[src/rtl/hazard_scoreboard.sv]
// Hazard scoreboard: tracks in-flight destinations over NSTAGES post-decode stages and
// produces the decode stall, registered EX bypass selects, flush bubbles and perf counters.
module hazard_scoreboard #(
  parameter int unsigned REGBITS    = 5,
  parameter int unsigned NSTAGES    = 3,
  parameter int unsigned ALU_READY  = 1,
  parameter int unsigned LOAD_READY = 2,
  parameter int unsigned CNTW       = 32
) (
  input  logic                               clk,
  input  logic                               reset,
  input  logic                               id_valid,
  input  logic [REGBITS-1:0]                 id_rs,
  input  logic [REGBITS-1:0]                 id_rt,
  input  logic                               id_uses_rs,
  input  logic                               id_uses_rt,
  input  logic [REGBITS-1:0]                 id_wa,
  input  logic                               id_regwrite,
  input  logic                               id_is_load,
  input  logic                               flush,
  output logic                               stall,
  output logic [$clog2(NSTAGES+1)-1:0]       ex_fwd_a,
  output logic [$clog2(NSTAGES+1)-1:0]       ex_fwd_b,
  output logic                               ex_valid,
  output logic [CNTW-1:0]                    stall_cnt,
  output logic [CNTW-1:0]                    fwd_cnt
);

  localparam int unsigned FW = $clog2(NSTAGES + 1);

  logic               valid_q    [1:NSTAGES];
  logic               valid_d    [1:NSTAGES];
  logic [REGBITS-1:0] wa_q       [1:NSTAGES];
  logic [REGBITS-1:0] wa_d       [1:NSTAGES];
  logic               regwrite_q [1:NSTAGES];
  logic               regwrite_d [1:NSTAGES];
  logic               is_load_q  [1:NSTAGES];
  logic               is_load_d  [1:NSTAGES];

  logic [FW-1:0]   ex_fwd_a_q, ex_fwd_a_d;
  logic [FW-1:0]   ex_fwd_b_q, ex_fwd_b_d;
  logic            ex_valid_q, ex_valid_d;
  logic [CNTW-1:0] stall_cnt_q, stall_cnt_d;
  logic [CNTW-1:0] fwd_cnt_q, fwd_cnt_d;

  logic [FW-1:0] sel_a, sel_b;
  logic          haz_a, haz_b;
  logic          bubble;

  function automatic logic live(input int unsigned k);
    return valid_q[k] && regwrite_q[k] && (wa_q[k] != '0);
  endfunction

  function automatic int unsigned ready_at(input int unsigned k);
    return is_load_q[k] ? LOAD_READY : ALU_READY;
  endfunction

  // Scan oldest to youngest so the youngest matching producer overrides; WB stage excluded.
  always_comb begin
    sel_a = '0;
    sel_b = '0;
    haz_a = 1'b0;
    haz_b = 1'b0;
    for (int unsigned k = NSTAGES - 1; k >= 1; k--) begin
      if (id_valid && id_uses_rs && live(k) && (wa_q[k] == id_rs)) begin
        haz_a = !(k + 1 > ready_at(k));
        sel_a = haz_a ? '0 : FW'(k + 1);
      end
      if (id_valid && id_uses_rt && live(k) && (wa_q[k] == id_rt)) begin
        haz_b = !(k + 1 > ready_at(k));
        sel_b = haz_b ? '0 : FW'(k + 1);
      end
    end
  end

  assign stall  = (haz_a || haz_b) && !flush && !reset;
  assign bubble = flush || stall;

  always_comb begin
    valid_d    = valid_q;
    wa_d       = wa_q;
    regwrite_d = regwrite_q;
    is_load_d  = is_load_q;
    for (int unsigned k = 2; k <= NSTAGES; k++) begin
      valid_d[k]    = valid_q[k-1];
      wa_d[k]       = wa_q[k-1];
      regwrite_d[k] = regwrite_q[k-1];
      is_load_d[k]  = is_load_q[k-1];
    end
    if (flush) begin
      valid_d[2] = 1'b0;
    end
    if (bubble) begin
      valid_d[1]    = 1'b0;
      wa_d[1]       = '0;
      regwrite_d[1] = 1'b0;
      is_load_d[1]  = 1'b0;
    end else begin
      valid_d[1]    = id_valid;
      wa_d[1]       = id_wa;
      regwrite_d[1] = id_regwrite;
      is_load_d[1]  = id_is_load;
    end

    ex_fwd_a_d = bubble ? '0 : sel_a;
    ex_fwd_b_d = bubble ? '0 : sel_b;
    ex_valid_d = valid_d[1];

    stall_cnt_d = stall_cnt_q;
    if (stall && (stall_cnt_q != '1)) begin
      stall_cnt_d = stall_cnt_q + CNTW'(1);
    end
    fwd_cnt_d = fwd_cnt_q;
    if (!bubble && id_valid && ((sel_a != '0) || (sel_b != '0)) && (fwd_cnt_q != '1)) begin
      fwd_cnt_d = fwd_cnt_q + CNTW'(1);
    end
  end

  always_ff @(posedge clk) begin
    if (reset) begin
      for (int unsigned k = 1; k <= NSTAGES; k++) begin
        valid_q[k]    <= 1'b0;
        wa_q[k]       <= '0;
        regwrite_q[k] <= 1'b0;
        is_load_q[k]  <= 1'b0;
      end
      ex_fwd_a_q  <= '0;
      ex_fwd_b_q  <= '0;
      ex_valid_q  <= 1'b0;
      stall_cnt_q <= '0;
      fwd_cnt_q   <= '0;
    end else begin
      valid_q     <= valid_d;
      wa_q        <= wa_d;
      regwrite_q  <= regwrite_d;
      is_load_q   <= is_load_d;
      ex_fwd_a_q  <= ex_fwd_a_d;
      ex_fwd_b_q  <= ex_fwd_b_d;
      ex_valid_q  <= ex_valid_d;
      stall_cnt_q <= stall_cnt_d;
      fwd_cnt_q   <= fwd_cnt_d;
    end
  end

  assign ex_fwd_a  = ex_fwd_a_q;
  assign ex_fwd_b  = ex_fwd_b_q;
  assign ex_valid  = ex_valid_q;
  assign stall_cnt = stall_cnt_q;
  assign fwd_cnt   = fwd_cnt_q;

endmodule

[config.mk]
export PLATFORM = asap7
export DESIGN_NAME = hazard_scoreboard
export DESIGN_NICKNAME = d
export VERILOG_FILES = /design/src/rtl/hazard_scoreboard.sv
export SDC_FILE = /design/constraint.sdc
export NUM_CORES = 1
export LEC_CHECK = 0
export ABC_AREA = 1
export BUFFER_PORTS_ARGS = -buffer_cell BUFx2_ASAP7_75t_R
export CAP_MARGIN = 20
export CORE_ASPECT_RATIO = 0.7
export CORE_MARGIN = 2
export CORE_UTILIZATION = 45
export CORNER = BC
export CTS_CLUSTER_DIAMETER = 50
export DETAILED_ROUTE_END_ITERATION = 10
export PLACE_DENSITY = 0.67
export SLEW_MARGIN = 40
export SYNTH_ARGS = -nofsm -noshare
export SYNTH_HDL_FRONTEND = slang
export SYNTH_SLANG_ARGS = --single-unit
[constraint.sdc]
# times in ps, capacitances in fF
create_clock -name clk -period 270 [get_ports clk]
set_input_delay 13.5 -clock clk [delete_from_list [all_inputs] [get_ports clk]]
set_output_delay 13.5 -clock clk [all_outputs]
set_load 5 [all_outputs]
[asap7_excerpts/config.mk]
# Excerpt of asap7/config.mk
# The design's config.mk overrides what is set with ?=.
export DONT_USE_CELLS          = *x1p*_ASAP7* *xp*_ASAP7*
export DONT_USE_CELLS          += SDF* ICG*
export IO_PLACER_H             ?= M4
export IO_PLACER_V             ?= M5
export MIN_ROUTING_LAYER       ?= M2
export MIN_CLK_ROUTING_LAYER   ?= M4
export MAX_ROUTING_LAYER       ?= M7
[asap7_excerpts/tech.lef]
# Excerpt of asap7/lef/asap7_tech_1x_201209.lef
LAYER M1
  TYPE ROUTING ;
  DIRECTION VERTICAL ;
  PITCH 0.036 ;
  WIDTH 0.018 ;
END M1
LAYER M2
  TYPE ROUTING ;
  DIRECTION HORIZONTAL ;
  WIDTH 0.018 ;
  PITCH 0.045 0.036 ;
END M2
LAYER M3
  TYPE ROUTING ;
  DIRECTION VERTICAL ;
  PITCH 0.036 ;
  WIDTH 0.018 ;
END M3
LAYER M4
  TYPE ROUTING ;
  DIRECTION HORIZONTAL ;
  PITCH 0.048 ;
  WIDTH 0.024 ;
END M4
LAYER M5
  TYPE ROUTING ;
  DIRECTION VERTICAL ;
  PITCH 0.048 ;
  WIDTH 0.024 ;
END M5
LAYER M6
  TYPE ROUTING ;
  DIRECTION HORIZONTAL ;
  PITCH 0.064 ;
  WIDTH 0.032 ;
END M6
LAYER M7
  TYPE ROUTING ;
  DIRECTION VERTICAL ;
  PITCH 0.064 ;
  WIDTH 0.032 ;
  TYPE ROUTING ;
  DIRECTION VERTICAL ;
END M7
# Excerpt of asap7/lef/asap7sc7p5t_28_R_1x_220121a.lef
SITE asap7sc7p5t
  CLASS CORE ;
  SIZE 0.054 BY 0.270 ;
END asap7sc7p5t
[asap7_excerpts/setRC.tcl]
# Excerpt of asap7/setRC.tcl
# kohm/um and fF/um, for estimates until the routed wires are extracted.
set_layer_rc -layer M2 -resistance 4.62311E-02 -capacitance 1.84542E-01
set_layer_rc -layer M3 -resistance 3.63251E-02 -capacitance 1.53955E-01
set_layer_rc -layer M4 -resistance 2.03083E-02 -capacitance 1.89434E-01
set_layer_rc -layer M5 -resistance 1.93005E-02 -capacitance 1.71593E-01
set_layer_rc -layer M6 -resistance 1.18619E-02 -capacitance 1.76146E-01
set_layer_rc -layer M7 -resistance 1.25311E-02 -capacitance 1.47030E-01
set_wire_rc -signal -resistance 3.23151E-02 -capacitance 1.73323E-01
set_wire_rc -clock -resistance 5.13971E-02 -capacitance 1.44549E-01
[asap7_excerpts/cells.lib]
/* An excerpt, not the whole library; the values are those that the flow read. It holds, for a
   selection of cell families, the type with the most total area after synthesis of the first run.
   It also covers part of the worst setup path after layout of the first run. Delay tables are given
   for some arcs of that path, cut to the rows and columns near its slews and loads. The other
   tables are samples, cut to their first index points. Units and nominal conditions, the same in
   each file, are given once. Other cells, attributes and tables are omitted. */
/* asap7/lib/NLDM/asap7sc7p5t_AO_RVT_FF_nldm_211120.lib.gz */
library (asap7sc7p5t_AO_RVT_FF_nldm_211120) {
  delay_model : table_lookup;
  capacitive_load_unit (1,ff);
  leakage_power_unit : "1pW";
  time_unit : "1ps";
  voltage_unit : "1V";
  nom_temperature : 0;
  nom_voltage : 0.77;
  operating_conditions (PVT_0P77V_0C) {
    process : 1;
    temperature : 0;
    voltage : 0.77;
  }
  lu_table_template (delay_template_7x7_x1) {
    variable_1 : input_net_transition;
    variable_2 : total_output_net_capacitance;
  }
  cell (AOI21x1_ASAP7_75t_R) {
    area : 0.11664;
    leakage_power () {
      value : 80.7926;
    }
    pin (Y) {
      direction : output;
      function : "(!A1 * !B) + (!A2 * !B)";
      timing () {
        related_pin : "A2";
        timing_sense : negative_unate;
        timing_type : combinational;
        cell_rise (delay_template_7x7_x1) {
          index_1 ("5, 10, 20");
          index_2 ("0.72, 1.44, 2.88");
          values ( \
            "7.57595, 9.43794, 13.1391", \
            "8.77546, 10.6628, 14.3608", \
            "10.5845, 12.7651, 16.7629" \
          );
        }
      }
    }
    pin (A1) {
      direction : input;
      capacitance : 1.23979;
      rise_capacitance : 1.22328;
      fall_capacitance : 1.23979;
    }
    pin (A2) {
      direction : input;
      capacitance : 1.08977;
      rise_capacitance : 1.08884;
      fall_capacitance : 1.08977;
    }
    pin (B) {
      direction : input;
      capacitance : 1.24162;
      rise_capacitance : 1.24162;
      fall_capacitance : 1.23913;
    }
  }
}
/* asap7/lib/NLDM/asap7sc7p5t_INVBUF_RVT_FF_nldm_220122.lib.gz */
library (asap7sc7p5t_INVBUF_RVT_FF_nldm_211120) {
  lu_table_template (delay_template_7x7_x1) {
    variable_1 : input_net_transition;
    variable_2 : total_output_net_capacitance;
  }
  cell (BUFx6f_ASAP7_75t_R) {
    area : 0.1458;
    pin (Y) {
      direction : output;
      function : "A";
      timing () {
        related_pin : "A";
        timing_sense : positive_unate;
        timing_type : combinational;
        cell_rise (delay_template_7x7_x1) {
          index_1 ("10, 20");
          index_2 ("23.04, 46.08");
          values ( \
            "22.7503, 33.1754", \
            "25.3504, 35.7968" \
          );
        }
      }
    }
    pin (A) {
      direction : input;
      capacitance : 1.33316;
      rise_capacitance : 1.33316;
      fall_capacitance : 1.32962;
    }
  }
}
/* asap7/lib/NLDM/asap7sc7p5t_SIMPLE_RVT_FF_nldm_211120.lib.gz */
library (asap7sc7p5t_SIMPLE_RVT_FF_nldm_250407) {
  lu_table_template (delay_template_7x7) {
    variable_1 : input_net_transition;
    variable_2 : total_output_net_capacitance;
  }
  power_lut_template (power_template_7x7) {
    variable_1 : input_transition_time;
    variable_2 : total_output_net_capacitance;
  }
  cell (NAND2x1_ASAP7_75t_R) {
    area : 0.08748;
    cell_leakage_power : 73.0228;
    leakage_power () {
      value : 73.0228;
    }
    pin (Y) {
      direction : output;
      function : "(!A) + (!B)";
      internal_power () {
        related_pin : "B";
        rise_power (power_template_7x7) {
          index_1 ("5, 10");
          index_2 ("0.72, 1.44");
          values ( \
            "0.258992, 0.283162", \
            "0.236216, 0.257186" \
          );
        }
      }
    }
    pin (A) {
      direction : input;
      capacitance : 1.07898;
      rise_capacitance : 1.07898;
      fall_capacitance : 1.04531;
    }
    pin (B) {
      direction : input;
      capacitance : 1.08055;
      rise_capacitance : 1.07894;
      fall_capacitance : 1.08055;
    }
  }
  cell (NAND3x1_ASAP7_75t_R) {
    area : 0.16038;
    pin (Y) {
      direction : output;
      function : "(!A) + (!B) + (!C)";
      timing () {
        related_pin : "A";
        timing_sense : negative_unate;
        timing_type : combinational;
        cell_rise (delay_template_7x7) {
          index_1 ("10, 20, 40");
          index_2 ("1.44, 2.88, 5.76");
          values ( \
            "10.8343, 14.9172, 22.7867", \
            "13.8669, 18.2093, 26.0992", \
            "18.2424, 23.8799, 32.908" \
          );
        }
      }
    }
    pin (A) {
      direction : input;
      capacitance : 1.42068;
      rise_capacitance : 1.41627;
      fall_capacitance : 1.42068;
    }
    pin (B) {
      direction : input;
      capacitance : 1.38196;
      rise_capacitance : 1.38196;
      fall_capacitance : 1.33708;
    }
    pin (C) {
      direction : input;
      capacitance : 1.33341;
      rise_capacitance : 1.33341;
      fall_capacitance : 1.28371;
    }
  }
  cell (NOR2x1_ASAP7_75t_R) {
    area : 0.08748;
    pin (Y) {
      direction : output;
      function : "(!A * !B)";
      timing () {
        related_pin : "A";
        timing_sense : negative_unate;
        timing_type : combinational;
        cell_fall (delay_template_7x7) {
          index_1 ("20, 40");
          index_2 ("1.44, 2.88");
          values ( \
            "13.0528, 16.8839", \
            "16.8677, 21.8466" \
          );
        }
      }
    }
    pin (A) {
      direction : input;
      capacitance : 1.08944;
      rise_capacitance : 1.05275;
      fall_capacitance : 1.08944;
    }
    pin (B) {
      direction : input;
      capacitance : 1.10419;
      rise_capacitance : 1.10419;
      fall_capacitance : 1.10223;
    }
  }
  cell (XOR2x2_ASAP7_75t_R) {
    area : 0.16038;
    cell_leakage_power : 157.72;
    leakage_power () {
      value : 157.72;
    }
    pin (Y) {
      direction : output;
      function : "(A * !B) + (!A * B)";
    }
    pin (A) {
      direction : input;
      capacitance : 0.995826;
      rise_capacitance : 0.918719;
      fall_capacitance : 0.995826;
    }
    pin (B) {
      direction : input;
      capacitance : 1.08174;
      rise_capacitance : 1.08174;
      fall_capacitance : 1.0752;
    }
  }
}
/* asap7/lib/NLDM/asap7sc7p5t_SEQ_RVT_FF_nldm_220123.lib */
library (asap7sc7p5t_SEQ_RVT_FF_nldm_220123) {
  lu_table_template (delay_template_7x7) {
    variable_1 : input_net_transition;
    variable_2 : total_output_net_capacitance;
  }
  power_lut_template (passive_power_template_7x1) {
    variable_1 : input_transition_time;
  }
  cell (DFFHQNx1_ASAP7_75t_R) {
    area : 0.2916;
    leakage_power () {
      value : 150.698;
    }
    pin (QN) {
      direction : output;
      function : "IQN";
    }
    pin (CLK) {
      direction : input;
      capacitance : 0.52201;
      rise_capacitance : 0.517449;
      fall_capacitance : 0.52201;
      internal_power () {
        when : "(!D * !QN)";
        fall_power (passive_power_template_7x1) {
          index_1 ("5, 10");
          values ( \
            "0.729938, 0.724046" \
          );
        }
      }
    }
    pin (D) {
      direction : input;
      capacitance : 0.62135;
      rise_capacitance : 0.62135;
      fall_capacitance : 0.619256;
    }
    ff (IQN,IQNN) {
      clocked_on : "CLK";
      next_state : "!D";
    }
  }
  cell (DFFHQNx2_ASAP7_75t_R) {
    area : 0.30618;
    pin (QN) {
      direction : output;
      function : "IQN";
      timing () {
        related_pin : "CLK";
        timing_sense : non_unate;
        timing_type : rising_edge;
        cell_rise (delay_template_7x7) {
          index_1 ("20, 40");
          index_2 ("1.44, 2.88, 5.76, 11.52");
          values ( \
            "43.5267, 47.3786, 53.5183, 63.422", \
            "47.2823, 51.1412, 57.2802, 67.1841" \
          );
        }
      }
    }
    pin (CLK) {
      direction : input;
      capacitance : 0.521959;
      rise_capacitance : 0.517415;
      fall_capacitance : 0.521959;
    }
    pin (D) {
      direction : input;
      capacitance : 0.621553;
      rise_capacitance : 0.621553;
      fall_capacitance : 0.619432;
    }
    ff (IQN,IQNN) {
      clocked_on : "CLK";
      next_state : "!D";
    }
  }
}
# Yosys cells after proc, flatten, opt, wreduce, memory -nomap -nowiden
# Index checks and enable logic that the tools add are counted.
# op_classes
n_reduce_logical	34
div	0
mul	0
order_cmp	2
bitwise_logic	0
n_eq_ne	6
muxes	12
addsub	2
shifts	0
# op_table
op	n
32-bit by 1-bit adder with 32-bit output (second input constant)	2
32-bit != test (second input constant)	2
5-bit == test	4
1-bit logical AND	20
2-bit 2-to-1 mux	8
5-bit nonzero test	2
1-bit zero test	5
2-bit > comparator (first input constant)	2
1-bit 2-to-1 mux	4
2-bit nonzero test	2
2-bit OR reduction	2
1-bit logical OR	3
# word_totals
register_bits	84
inputBits	23
memories	0
ramBits	0
rom_bits	0
latch_bits	0

# Longest topological paths before layout
# Gate-level depths: netlist of the first run.
# logic_depth
word_depth	14
depth_mapped	13
depth_no_buf	11

# Least setup slack after synthesis of the first run
# OpenSTA, ideal clock, no wires.
# synth_timing
path_kind	register to register
start	register stall_cnt_q[0], in the netlist stall_cnt[0]
end	register stall_cnt_q[10], in the netlist stall_cnt[10]
stages_incl_launch_ff	11
path_slack_ps	26.3
synth_period_minus_slack_ps	243.7
arrival_time_ps	232.0
required_ps	258.4
path_cell_list	DFFHQNx1 NOR2x2 NAND3x2 NOR2x2 NAND3x2 NOR3x2 AOI21x1 INVx3 BUFx6f NAND2x1 AOI21x1
# synth_between
elab_chain_cells	2
# synth_lines
item	line	source
from (decl)	43	logic [CNTW-1:0] stall_cnt_q, stall_cnt_d;
from (signal assigned)	140	stall_cnt_q <= stall_cnt_d;
parallel branches: the longest is 2 deep, another holds 32-bit by 1-bit adder with 32-bit output	-	
# Parallel ways; which one is timed is not known.
# A chain may end at the register's enable or synchronous reset.

# Worst setup path in the final report of the first run
# layout_timing
start	register fwd_cnt_q[3], in the netlist fwd_cnt[3]
end	register fwd_cnt_q[25], in the netlist fwd_cnt[25]
# layout_between
elab_chain_cells	2
# layout_lines
item	line	source
from (decl)	44	logic [CNTW-1:0] fwd_cnt_q, fwd_cnt_d;
from (signal assigned)	141	fwd_cnt_q <= fwd_cnt_d;
parallel branches: the longest is 2 deep, another holds 32-bit by 1-bit adder with 32-bit output	-	
# Parallel ways; which one is timed is not known.

# The excerpt's cells in the synthesized netlist of the first run
# synth_cells_by_type
cell_type	n	area_um2
DFFHQNx1	83	24.203
NAND2x1	117	10.235
XOR2x2	56	8.981
AOI21x1	67	7.815
NOR2x1	65	5.686
NAND3x1	11	1.764
BUFx6f	2	0.292
types not in the excerpt (22)	254	22.191
all cells	655	81.167

# Cell delays on the worst setup path of the routed design of the first run
# With extracted wires. A load is pins plus wire; the timer also models wire resistance, so a delay can differ from the table's value at that load.
# layout_path_start
path_kind	register to register
launch_clock_arrival_ps	49.3
# layout_arcs
cell_type	arc	edge_in_out	wire_delay_in_ps	input_slew_ps	fanout	load_cap_fF	cell_delay_ps	t_out_ps
DFFHQNx2	CLK to QN	rise to rise	0.0	20.5	4	4.26	50.3	99.6
NOR2x1	A to Y	rise to fall	0.4	25.2	2	1.84	15.1	115.1
NAND2x1	A to Y	fall to rise	0.2	17.1	3	5.24	23.6	138.9
NOR3x2	A to Y	rise to fall	0.9	38.2	9	8.83	25.1	164.9
AND2x2	A to Y	fall to fall	0.6	35.2	4	4.83	28.6	194.2
NAND3x1	A to Y	fall to rise	0.2	16.6	1	1.53	13.1	207.5
NAND3x1	B to Y	rise to fall	0.2	20.1	2	3.72	15.4	223.1
NOR2x2	B to Y	fall to rise	0.2	28.7	1	1.36	10.1	233.4
BUFx6f	A to Y	rise to rise	0.1	12.8	31	39.22	23.6	257.1
NAND2x1	B to Y	rise to fall	16.3	67.5	1	1.37	13.5	286.9
AOI21x1	A2 to Y	fall to rise	0.2	19.5	1	0.88	11.0	298.0
# layout_path_end
arrival_time_ps	298.1
required_ps	307.3
path_slack_ps	9.2

==> results of run 1 <==
## metrics by stage
step	total power (uW)	utilization, %	cell area [um2]	std cells	setup WS [ps]
after global routing	938	53.3	94.3	857	0.408
final	916	53.3	94.3	857	9.22
after CTS	923	53.2	94.2	856	12.8
after global placement	548	50.8	90.0	816	22.4
after detailed placement	549	50.8	90.0	816	20.0
after floorplan	535	-	81.2	655	26.3
## layer usage
layer,part of all wire (%),track usage (%),vias up
M7,0,0,-
M1,-,-,2290
M2,44,15.0,2934
M4,8.5,2.54,65
M5,3.9,1.92,0
M3,44,12.1,251
M6,0,0,0
## path summary, 6_finish.rpt
path	slack [ps]	startpoint	depth (start not counted)	end
setup reg to reg	9	fwd_cnt[3]	10	fwd_cnt[25]
setup / recovery	9	fwd_cnt[3]	10	fwd_cnt[25]
hold / removal	7	reset	3	valid_d[0]
hold reg to reg	36	regwrite_d[1]	1	regwrite_d[0]
## critical path, delay by kind of cell (launching register included)
kind / cells / cell delay (ps)
buffers and inverters: 1 / 24
AOI/OAI and AO/OA: 1 / 11
DFF: 1 / 50
and+or+nand+nor: 8 / 145
## cell type report
| cell class | instances | area [um2] | share of cell area (%) |
|---|---|---|---|
| tap | 82 | 2.39 | 2.54 |
| inverter | 87 | 3.91 | 4.15 |
| timing repair buffer | 129 | 10.3 | 10.9 |
| clock buffer | 12 | 1.82 | 1.93 |
| sequential | 83 | 24.2 | 25.7 |
| clock inverter | 4 | 0.627 | 0.665 |
| multi-input combinational | 460 | 51.0 | 54.1 |
## registers in the layout, indices dropped and copies added, names as in the netlist
| name | cells |
|---|---|
| regwrite_d | 2 |
| is_load_d | 1 |
| valid_d | 1 |
| ex_fwd_b | 2 |
| valid_q | 1 |
| fwd_cnt | 32 |
| stall_cnt | 32 |
| ex_fwd_a | 2 |
| wa_d | 10 |
## kinds of logic (layout without fill, tap and decap cells)
kind of cell / after synthesis / count (layout) / synth area share [%]
and+or+nand+nor: 273 / 273 / 32.5
AOI/OAI and AO/OA: 121 / 121 / 17.2
buffers and inverters: 112 / 232 / 7.35
DFF: 83 / 83 / 29.8
xor gates and xnor gates: 66 / 66 / 13.0
## cell usage in the layout, fill, tap and decap left out, types with 2 or more instances in the layout
cell type  count
NAND2x1      117
BUFx2        116
DFFHQNx1      82
INVx1         81
AOI21x1       67
NOR2x1        65
XOR2x2        56
OAI21x1       42
AND3x1        30
AND2x2        18
NAND3x1       11
XNOR2x2       10
OR4x1         10
BUFx4          9
NOR3x1         6
BUFx6f         6
BUFx3          6
INVx2          5
AO21x1         5
OA21x2         4
OR2x2          3
NOR2x2         3
AND4x1         3
OA211x2        2
AND5x1         2
NAND3x2        2
NOR3x2         2
INVx3          2
BUFx12         2
INVx6          2
BUFx24         2
## power by group through the flow
stage	sequential [uW]	clock [uW]	combinational [uW]
finish	466	379	70.1
global route	467	398	73.0
CTS	466	386	70.6
detailed placement	485	0	63.6
global placement	485	0	62.9
floorplan	485	0	50.4
## repair_timing
action                                  in CTS  in global routing
endpoints found under the hold margin        8                  0
setup buffers                                0                  1
gates resized for setup                      0                  1
endpoints found under the setup margin       0                 17
hold buffers                                24                  0
==> metrics.cfg, run 1 <==
[sta]
relSlewSlack_pct=52.7
maxSlewViolCount=0
worst_pin_slew_ps=151
min_period_over_period_pct=96.6
setup_viol=0
hold_slack_ps=6.62
fin_tns_setup_ps=0
min_period_ps=261
max_freq_ghz=3.83
finClkSkew_ps=3.62
rsz0062_at_grt=no
hold_viol=0

[worst_setup_path]
cpPeakStageDelay_ps=50
critical_path.endpoint_type=register
path_class=reg -> reg
start_kind=register
crit_fanout=31
cp.arrival_ps=298
crit_chain=NOR2x1, NAND2x1, NOR3x2, AND2x2, NAND3x1, NAND3x1, NOR2x2, BUFx6f, NAND2x1, AOI21x1
crit_required_ps=307
cp_slowest_cell=DFFHQNx2

[power_and_ir_drop]
p_int_uw=686
p_leak_uw=0.0617
switching_power_uw=230
power_frac_comb_pct=7.7
seqPwrFrac_pct=50.9
power_density_nw_per_um2=9710
peakVddDrop_mv=3.68
pwr-share-clk_pct=41.4
p_sw_share_pct=25.1

[clocking]
cts-root-buf=BUFx4
cts_tree=done
cts_num_sinks=83
clk_path_buf_depth=2
htreeDepth=3
cts.clk_slew.worst_paths_ps=22
cts_buffers=9
clk_latency_ps=50

[finish]
area_growth_pct=16.1
layout-drive-gt1-share_pct=32.6
n_antenna_cell=0
fin_nets=793
n_fill_cell=921

[routing]
wl_m3_um=717
routed-wl-m4_um=138
routed-via-count=5540
drt-m2-wl_um=711
first_iter_violations=66
drcViolationCount=0
wirelength_um=1630
post_drt_wl_per_cell_um=1.90
via_per_inst=6.46
ant_nets=0
firstDrtPassIters=3

[placed_design]
place_hpwl_um=1260
gp_congestion=0.533
portBuffers=92

[synthesis]
synth_top_cell_by_area=DFFHQNx1
netlist_area_um2=81.2
yosysSeqAreaShare_pct=29.8
syn-instance-count=655
post-synth-top-count-cell=NAND2x1
synth_common_cells=NAND2x1 (117), DFFHQNx1 (83), INVx1 (81), AOI21x1 (67), NOR2x1 (65)
avgSynthCellArea_um2=0.124
synth_cell_types=29
netlist_top_cells_area=DFFHQNx1 (30%), NAND2x1 (13%), XOR2x2 (11%)
synth_top_area_share_pct=29.8
ys_ff_latch=83
ys_warn_count=1
synth_ff_type=DFFHQNx1
synth_async_sr_flop_share_pct=0
synth_fp_nets=678

[global_routing]
grt_max_degree=68
grt_pass1_wl_um=2590
grt_overflow_total=0
grt_util_all_layers_pct=6.45
grt_pass1_vias=5210

[job]
maxCapViolations=0

[run_status]
status=finished clean

[floorplan]
row_count=41
start_util_pct=45.9
num_io_pins=93
core_um2=177
die_w_um=20.1
fp.dieH_um=15.2
die-area_um2=306

[worst_hold_path]
hold_path_class=in -> reg

Note: power is estimated with default switching activity, not from simulation.
==> run 2: changes to the inputs <==
Settings changed: PLACE_DENSITY 0.67 to 0.7.
==> run 2 against run 1 <==
  * Cell count increased by 0.82%
  * Combinational power increased by 0.7%
  * Critical path depth unchanged
  * Hold slack got worse by 0.18 ps
  * Worst setup slack improved by 4.8 ps
  * Count of clock-buffer cells in the layout unchanged
  * Via count increased by 1.9%
  * Sequential power about the same
  * Sequential cell count unchanged
  * First-iteration DRC count increased by 35%
  * Clock skew increased by 0.11 ps
  * Final area increased by 0.39%
  * Critical endpoint is now fwd_cnt[21]
==> metrics.cfg, run 2 (synthesis results as in run 1) <==
[power_and_ir_drop]
peakVddDrop_mv=4.82  ; was 3.68 mV
power_density_nw_per_um2=9540  ; was 9710 nW/um2
p_leak_uw=0.0624  ; was 0.0617 uW

[sta]
hold_slack_ps=6.45  ; was 6.62 ps
min_period_ps=256  ; was 261 ps
min_period_over_period_pct=94.8  ; was 96.6%
hold_viol=0  ; unchanged
rsz0062_at_grt=no  ; unchanged
setup_viol=0  ; unchanged
worst_pin_slew_ps=159  ; was 151 ps
fin_tns_setup_ps=0  ; unchanged
finClkSkew_ps=3.74  ; was 3.62 ps
relSlewSlack_pct=50.3  ; was 52.7%
max_freq_ghz=3.91  ; was 3.83 GHz
maxSlewViolCount=0  ; unchanged

[floorplan]
fp.dieH_um=15.2  ; unchanged
num_io_pins=93  ; unchanged
core_um2=177  ; unchanged
row_count=41  ; unchanged
die-area_um2=306  ; unchanged
start_util_pct=45.9  ; unchanged
die_w_um=20.1  ; unchanged

[worst_setup_path]
crit_required_ps=307  ; about the same
crit_chain=NOR2x1, NAND2x2, NOR3x2, AND2x2, NAND3x1, NAND3x2, NOR2x2, BUFx3, NAND2x1, AOI21x1  ; was NOR2x1, NAND2x1, NOR3x2, AND2x2, NAND3x1, NAND3x1, NOR2x2, BUFx6f, NAND2x1, AOI21x1
path_class=reg -> reg  ; unchanged
cp.arrival_ps=293  ; was 298 ps
crit_fanout=15  ; was 31
cpPeakStageDelay_ps=50  ; about the same
worst-path-buf-inv=1  ; unchanged
start_kind=register  ; unchanged
critical_path.endpoint_type=register  ; unchanged
cp_slowest_cell=DFFHQNx1  ; was DFFHQNx2
path_delay_family=simple AND/OR/NAND/NOR gates  ; unchanged

[worst_hold_path]
hold_path_class=in -> reg  ; unchanged

[clocking]
cts.clk_slew.worst_paths_ps=22  ; about the same
htreeDepth=3  ; unchanged
clk_latency_ps=50  ; about the same
cts-root-buf=BUFx4  ; unchanged
clk_path_buf_depth=2  ; unchanged
cts_tree=done  ; unchanged
cts_num_sinks=83  ; unchanged
cts_buffers=9  ; unchanged

[finish]
final_area_um2=94.6  ; was 94.3 um2
fin_nets=800  ; was 793
layout-drive-gt1-share_pct=33.2  ; was 32.6%
multi_input_area_um2=51.1  ; was 51.0 um2
layout_common_cells=NAND2x1 (117), BUFx2 (116), DFFHQNx1 (83)  ; was NAND2x1 (117), BUFx2 (116), DFFHQNx1 (82)
final_util_pct=53.5  ; was 53.3%
final_common_cell=NAND2x1  ; unchanged
area_growth_pct=16.6  ; was 16.1%
seqCellArea_um2=24.2  ; about the same
n_antenna_cell=0  ; unchanged
n_fill_cell=942  ; was 921

[routing]
first_iter_violations=89  ; was 66
routed-via-count=5647  ; was 5540
firstDrtPassIters=2  ; was 3
ant_nets=0  ; unchanged
drcViolationCount=0  ; unchanged
wl_m3_um=767  ; was 717 um
routed-wl-m4_um=142  ; was 138 um
routed.top_layer=M5  ; unchanged
via_per_inst=6.54  ; was 6.46
post_drt_wl_per_cell_um=1.92  ; was 1.90 um
wirelength_um=1660  ; was 1630 um
drt-m2-wl_um=691  ; was 711 um

[global_routing]
grt_overflow_total=0  ; unchanged
grt_pass1_vias=5404  ; was 5210
grt_util_all_layers_pct=6.65  ; was 6.45%
grt_pass1_wl_um=2680  ; was 2590 um
grt_max_degree=68  ; unchanged

[placed_design]
portBuffers=92  ; unchanged
gp_congestion=0.560  ; was 0.533
placed_area_um2=90.5  ; was 90.0 um2
place_hpwl_um=1290  ; was 1260 um

[run_status]
status=finished clean  ; unchanged

[job]
maxCapViolations=0  ; unchanged

-- run 2: power by group --
group / internal (uW) / switching, uW
Sequential: 463 / 3.97
Combinational: 32.5 / 38.0
Clock: 187 / 178
Total: 682 / 220
-- run 2: metal layers --
| layer | vias to the layer above | global-route usage (%) |
|---|---|---|
| M1 | 2303 | - |
| M2 | 3020 | 15.2 |
| M3 | 261 | 12.8 |
| M4 | 63 | 2.64 |
| M5 | 0 | 1.78 |
| M6 | 0 | 0 |
| M7 | - | 0 |
-- run 2: final timing paths --
check                      from            end  slack, ps  cells after the start
setup reg to reg     fwd_cnt[0]    fwd_cnt[21]         14                     10
setup / recovery     fwd_cnt[0]    fwd_cnt[21]         14                     10
hold reg to reg   regwrite_d[1]  regwrite_d[0]         36                      1
hold / removal            reset     valid_d[0]          6                      3
-- run 2: what timing repair did --
| item | 4_1_cts | 5_1_grt |
|---|---|---|
| setup endpoints to repair | 0 | 32 |
| endpoints found under the hold margin | 8 | 0 |
| hold buffers | 24 | 0 |
| setup buffers | 0 | 1 |
| resized for setup | 0 | 1 |
-- run 2: worst reg2reg max path, stage delays in order, from the launching register on --
cell	delay, ps
DFFHQNx1	50
NOR2x1	23
NAND2x2	22
NOR3x2	15
AND2x2	24
NAND3x1	19
NAND3x2	20
NOR2x2	12
BUFx3	28
NAND2x1	19
AOI21x1	10
-- run 2: layout make-up --
class                           instances  area share (%)
Timing Repair Buffer                  136            11.5
Clock inverter                          4           0.339
Tap cell                               82            2.53
Sequential cell                        83            25.6
Inverter                               87            4.13
Multi-Input combinational cell        460            54.0
Clock buffer                           12            1.93
-- run 2: stage by stage --
stage / worst slack (ps) / total power [uW] / instances
after detailed placement: 8.50 / 549 / 823
after global routing: 5.25 / 924 / 864
after global placement: 11.8 / 548 / 823
after CTS: 3.29 / 908 / 863
after floorplan: 26.3 / 535 / 655
final: 14.0 / 903 / 864
==> run 3: changes to the inputs <==
Clock period 270 ps to 260 ps, I/O delays scaled along.
==> run 3 against run 2 <==
  * Sequential cell count did not move
  * Core utilization fell by 0.61 points
  * Critical path depth fell by 2
  * Routed wire length fell by 0.72%
  * Die area did not move
  * Sequential power rose by 4%
  * Global-route usage barely moved
  * Largest power group unchanged
  * Highest routed layer unchanged
==> metrics.cfg, run 3 (synthesis results as in run 1) <==
[sta]
worst_pin_slew_ps=160  ; was 159 ps
layout_setup_ws_ps=8.54  ; was 14.0 ps
setup_viol=0  ; unchanged
maxSlewViolCount=0  ; unchanged
fin_tns_setup_ps=0  ; unchanged
min_period_ps=251
hold_slack_ps=9.37  ; was 6.45 ps
rsz0062_at_grt=yes  ; was no
hold_viol=0  ; unchanged
finClkSkew_ps=3.54  ; was 3.74 ps
max_freq_ghz=3.98
relSlewSlack_pct=49.9  ; was 50.3%
min_period_over_period_pct=96.7

[worst_setup_path]
path_class=reg -> out  ; was reg -> reg
cp_common_cell=NOR3x1
reg2reg_slack_ps=9  ; was 14 ps
timing.rr.start=wa_d[6]  ; was fwd_cnt[0]
crit_fanout=7  ; was 15
r2r_cells=11  ; was 10
cp_slowest_cell=DFFHQNx1  ; unchanged
cpPeakStageDelay_ps=43  ; was 50 ps
reg2reg_to=fwd_cnt[31]  ; was fwd_cnt[21]
critical_path.endpoint_type=output pin  ; was register
crit_chain=BUFx3, AND2x2, NOR3x1, NAND2x1, NOR3x1, OAI21x1, INVx1, BUFx2  ; was NOR2x1, NAND2x2, NOR3x2, AND2x2, NAND3x1, NAND3x2, NOR2x2, BUFx3, NAND2x1, AOI21x1
cp.arrival_ps=238  ; was 293 ps
path_delay_family=simple AND/OR/NAND/NOR gates  ; unchanged
worst-path-buf-inv=3  ; was 1
start_kind=register  ; unchanged
crit_required_ps=247  ; was 307 ps

[clocking]
cts-root-buf=BUFx4  ; unchanged
cts.clk_slew.worst_paths_ps=17  ; was 22 ps
htreeDepth=3  ; unchanged
cts_buffers=9  ; unchanged
clk_latency_ps=48  ; was 50 ps
cts_num_sinks=83  ; unchanged
cts_tree=done  ; unchanged
clk_path_buf_depth=2  ; unchanged

[routing]
via_per_inst=6.54  ; about the same
drcViolationCount=0  ; unchanged
post_drt_wl_per_cell_um=1.92  ; about the same
first_iter_violations=69  ; was 89
routed-via-count=5622  ; was 5647
wirelength_um=1650  ; was 1660 um
firstDrtPassIters=2  ; unchanged
ant_nets=0  ; unchanged

[placed_design]
gp_congestion=0.543  ; was 0.560
place_hpwl_um=1280  ; was 1290 um
portBuffers=92  ; unchanged
place_inst=820  ; was 823
dp_slack_ps=7.50  ; was 8.50 ps

[global_routing]
grt_max_degree=68  ; unchanged
grt_pass1_vias=5393  ; was 5404
grt_overflow_total=0  ; unchanged
grt_util_all_layers_pct=6.66  ; was 6.65%
grt_pass1_wl_um=2700  ; was 2680 um

[floorplan]
row_count=41  ; unchanged
die-area_um2=306  ; unchanged
start_util_pct=45.9  ; unchanged
fp.dieH_um=15.2  ; unchanged
die_w_um=20.1  ; unchanged
num_io_pins=93  ; unchanged
core_um2=177  ; unchanged

[finish]
final_common_cell=BUFx2  ; was NAND2x1
layout_common_cells=BUFx2 (118), NAND2x1 (117), INVx1 (81)  ; was NAND2x1 (117), BUFx2 (116), DFFHQNx1 (83)
n_antenna_cell=0  ; unchanged
fin_nets=797  ; was 800
area_growth_pct=15.3  ; was 16.6%
layout.cells.non_filler=860  ; was 864
final_util_pct=52.9  ; was 53.5%
layout-drive-gt1-share_pct=33.2  ; about the same

[run_status]
status=finished clean  ; unchanged

[worst_hold_path]
hold_path_class=in -> reg  ; unchanged
min_to=valid_q[2]  ; was valid_d[0]
min_path_cells=5  ; was 3
hold_start=id_valid  ; was reset

[job]
maxCapViolations=0  ; unchanged

[power_and_ir_drop]
power_density_nw_per_um2=8900  ; was 9540 nW/um2
p_leak_uw=0.0614  ; was 0.0624 uW
peakVddDrop_mv=4.05  ; was 4.82 mV

run 3: cell count changes in the layout (fill, tap and decap cells not counted), sizes merged:
| cell | before | now |
|---|---|---|
| INV | 91 | 89 |
| BUF | 148 | 146 |
run 3: worst max path at each step:
stage	from	endpoint	slack [ps]	cells after the start
after global routing	wa_d[5]	stall	-0.7	7
after global placement	wa_d[6]	stall_cnt[6]	13	9
after CTS	wa_d[8]	stall	2	6
final	wa_d[6]	stall	9	8
after detailed placement	wa_d[8]	stall_cnt[7]	8	8
after floorplan	stall_cnt[0]	stall_cnt[10]	16	10
run 3: worst reg2reg max path, stage by stage, from the launching register on:
cell and delay [ps]:
DFFHQNx1 43, BUFx3 18, AND2x2 16, NOR3x1 9, NAND2x1 15, NOR3x1 19
OAI21x1 31, NAND3x1 21, BUFx6f 28, NOR2x1 22, NAND2x1 9, AOI21x1 9
run 3: repair_timing:
| item | 4_1_cts | 5_1_grt |
|---|---|---|
| endpoints found under the hold margin | 8 | 0 |
| hold buffers | 23 | 0 |
| resized for setup | 0 | 3 |
| setup endpoints to repair | 0 | 36 |
| setup buffers | 0 | 2 |
run 3: layout make-up:
class                           instances  area [um2]
Timing Repair Buffer                  133        10.6
Inverter                               87        3.91
Sequential cell                        83        24.2
Clock buffer                           13        1.25
Clock inverter                          2       0.146
Fill cell                             928        83.4
Multi-Input combinational cell        460        51.0
Tap cell                               82        2.39
run 3: per-layer routing:
layer	wire length, um	vias up	global-route usage [%]
M7	0	-	0
M6	0	0	0
M5	63	0	1.77
M4	144	60	2.67
M3	772	269	12.9
M2	669	2996	15.1
M1	-	2297	-
run 3: per-stage QoR:
| step | instance area, um2 | total power (uW) |
|---|---|---|
| after floorplan | 81.2 | 556 |
| after global placement | 90.3 | 569 |
| after detailed placement | 90.3 | 570 |
| after CTS | 93.3 | 838 |
| after global routing | 93.5 | 856 |
| final | 93.5 | 833 |
run 3: power by group:
| part | switching, uW | leakage (uW) | internal (uW) | total [uW] |
|---|---|---|---|---|
| logic | 39.7 | 0.0466 | 33.6 | 73.3 |
| registers | 3.90 | 0.0138 | 482 | 486 |
| clock network | 163 | 0.00100 | 111 | 274 |
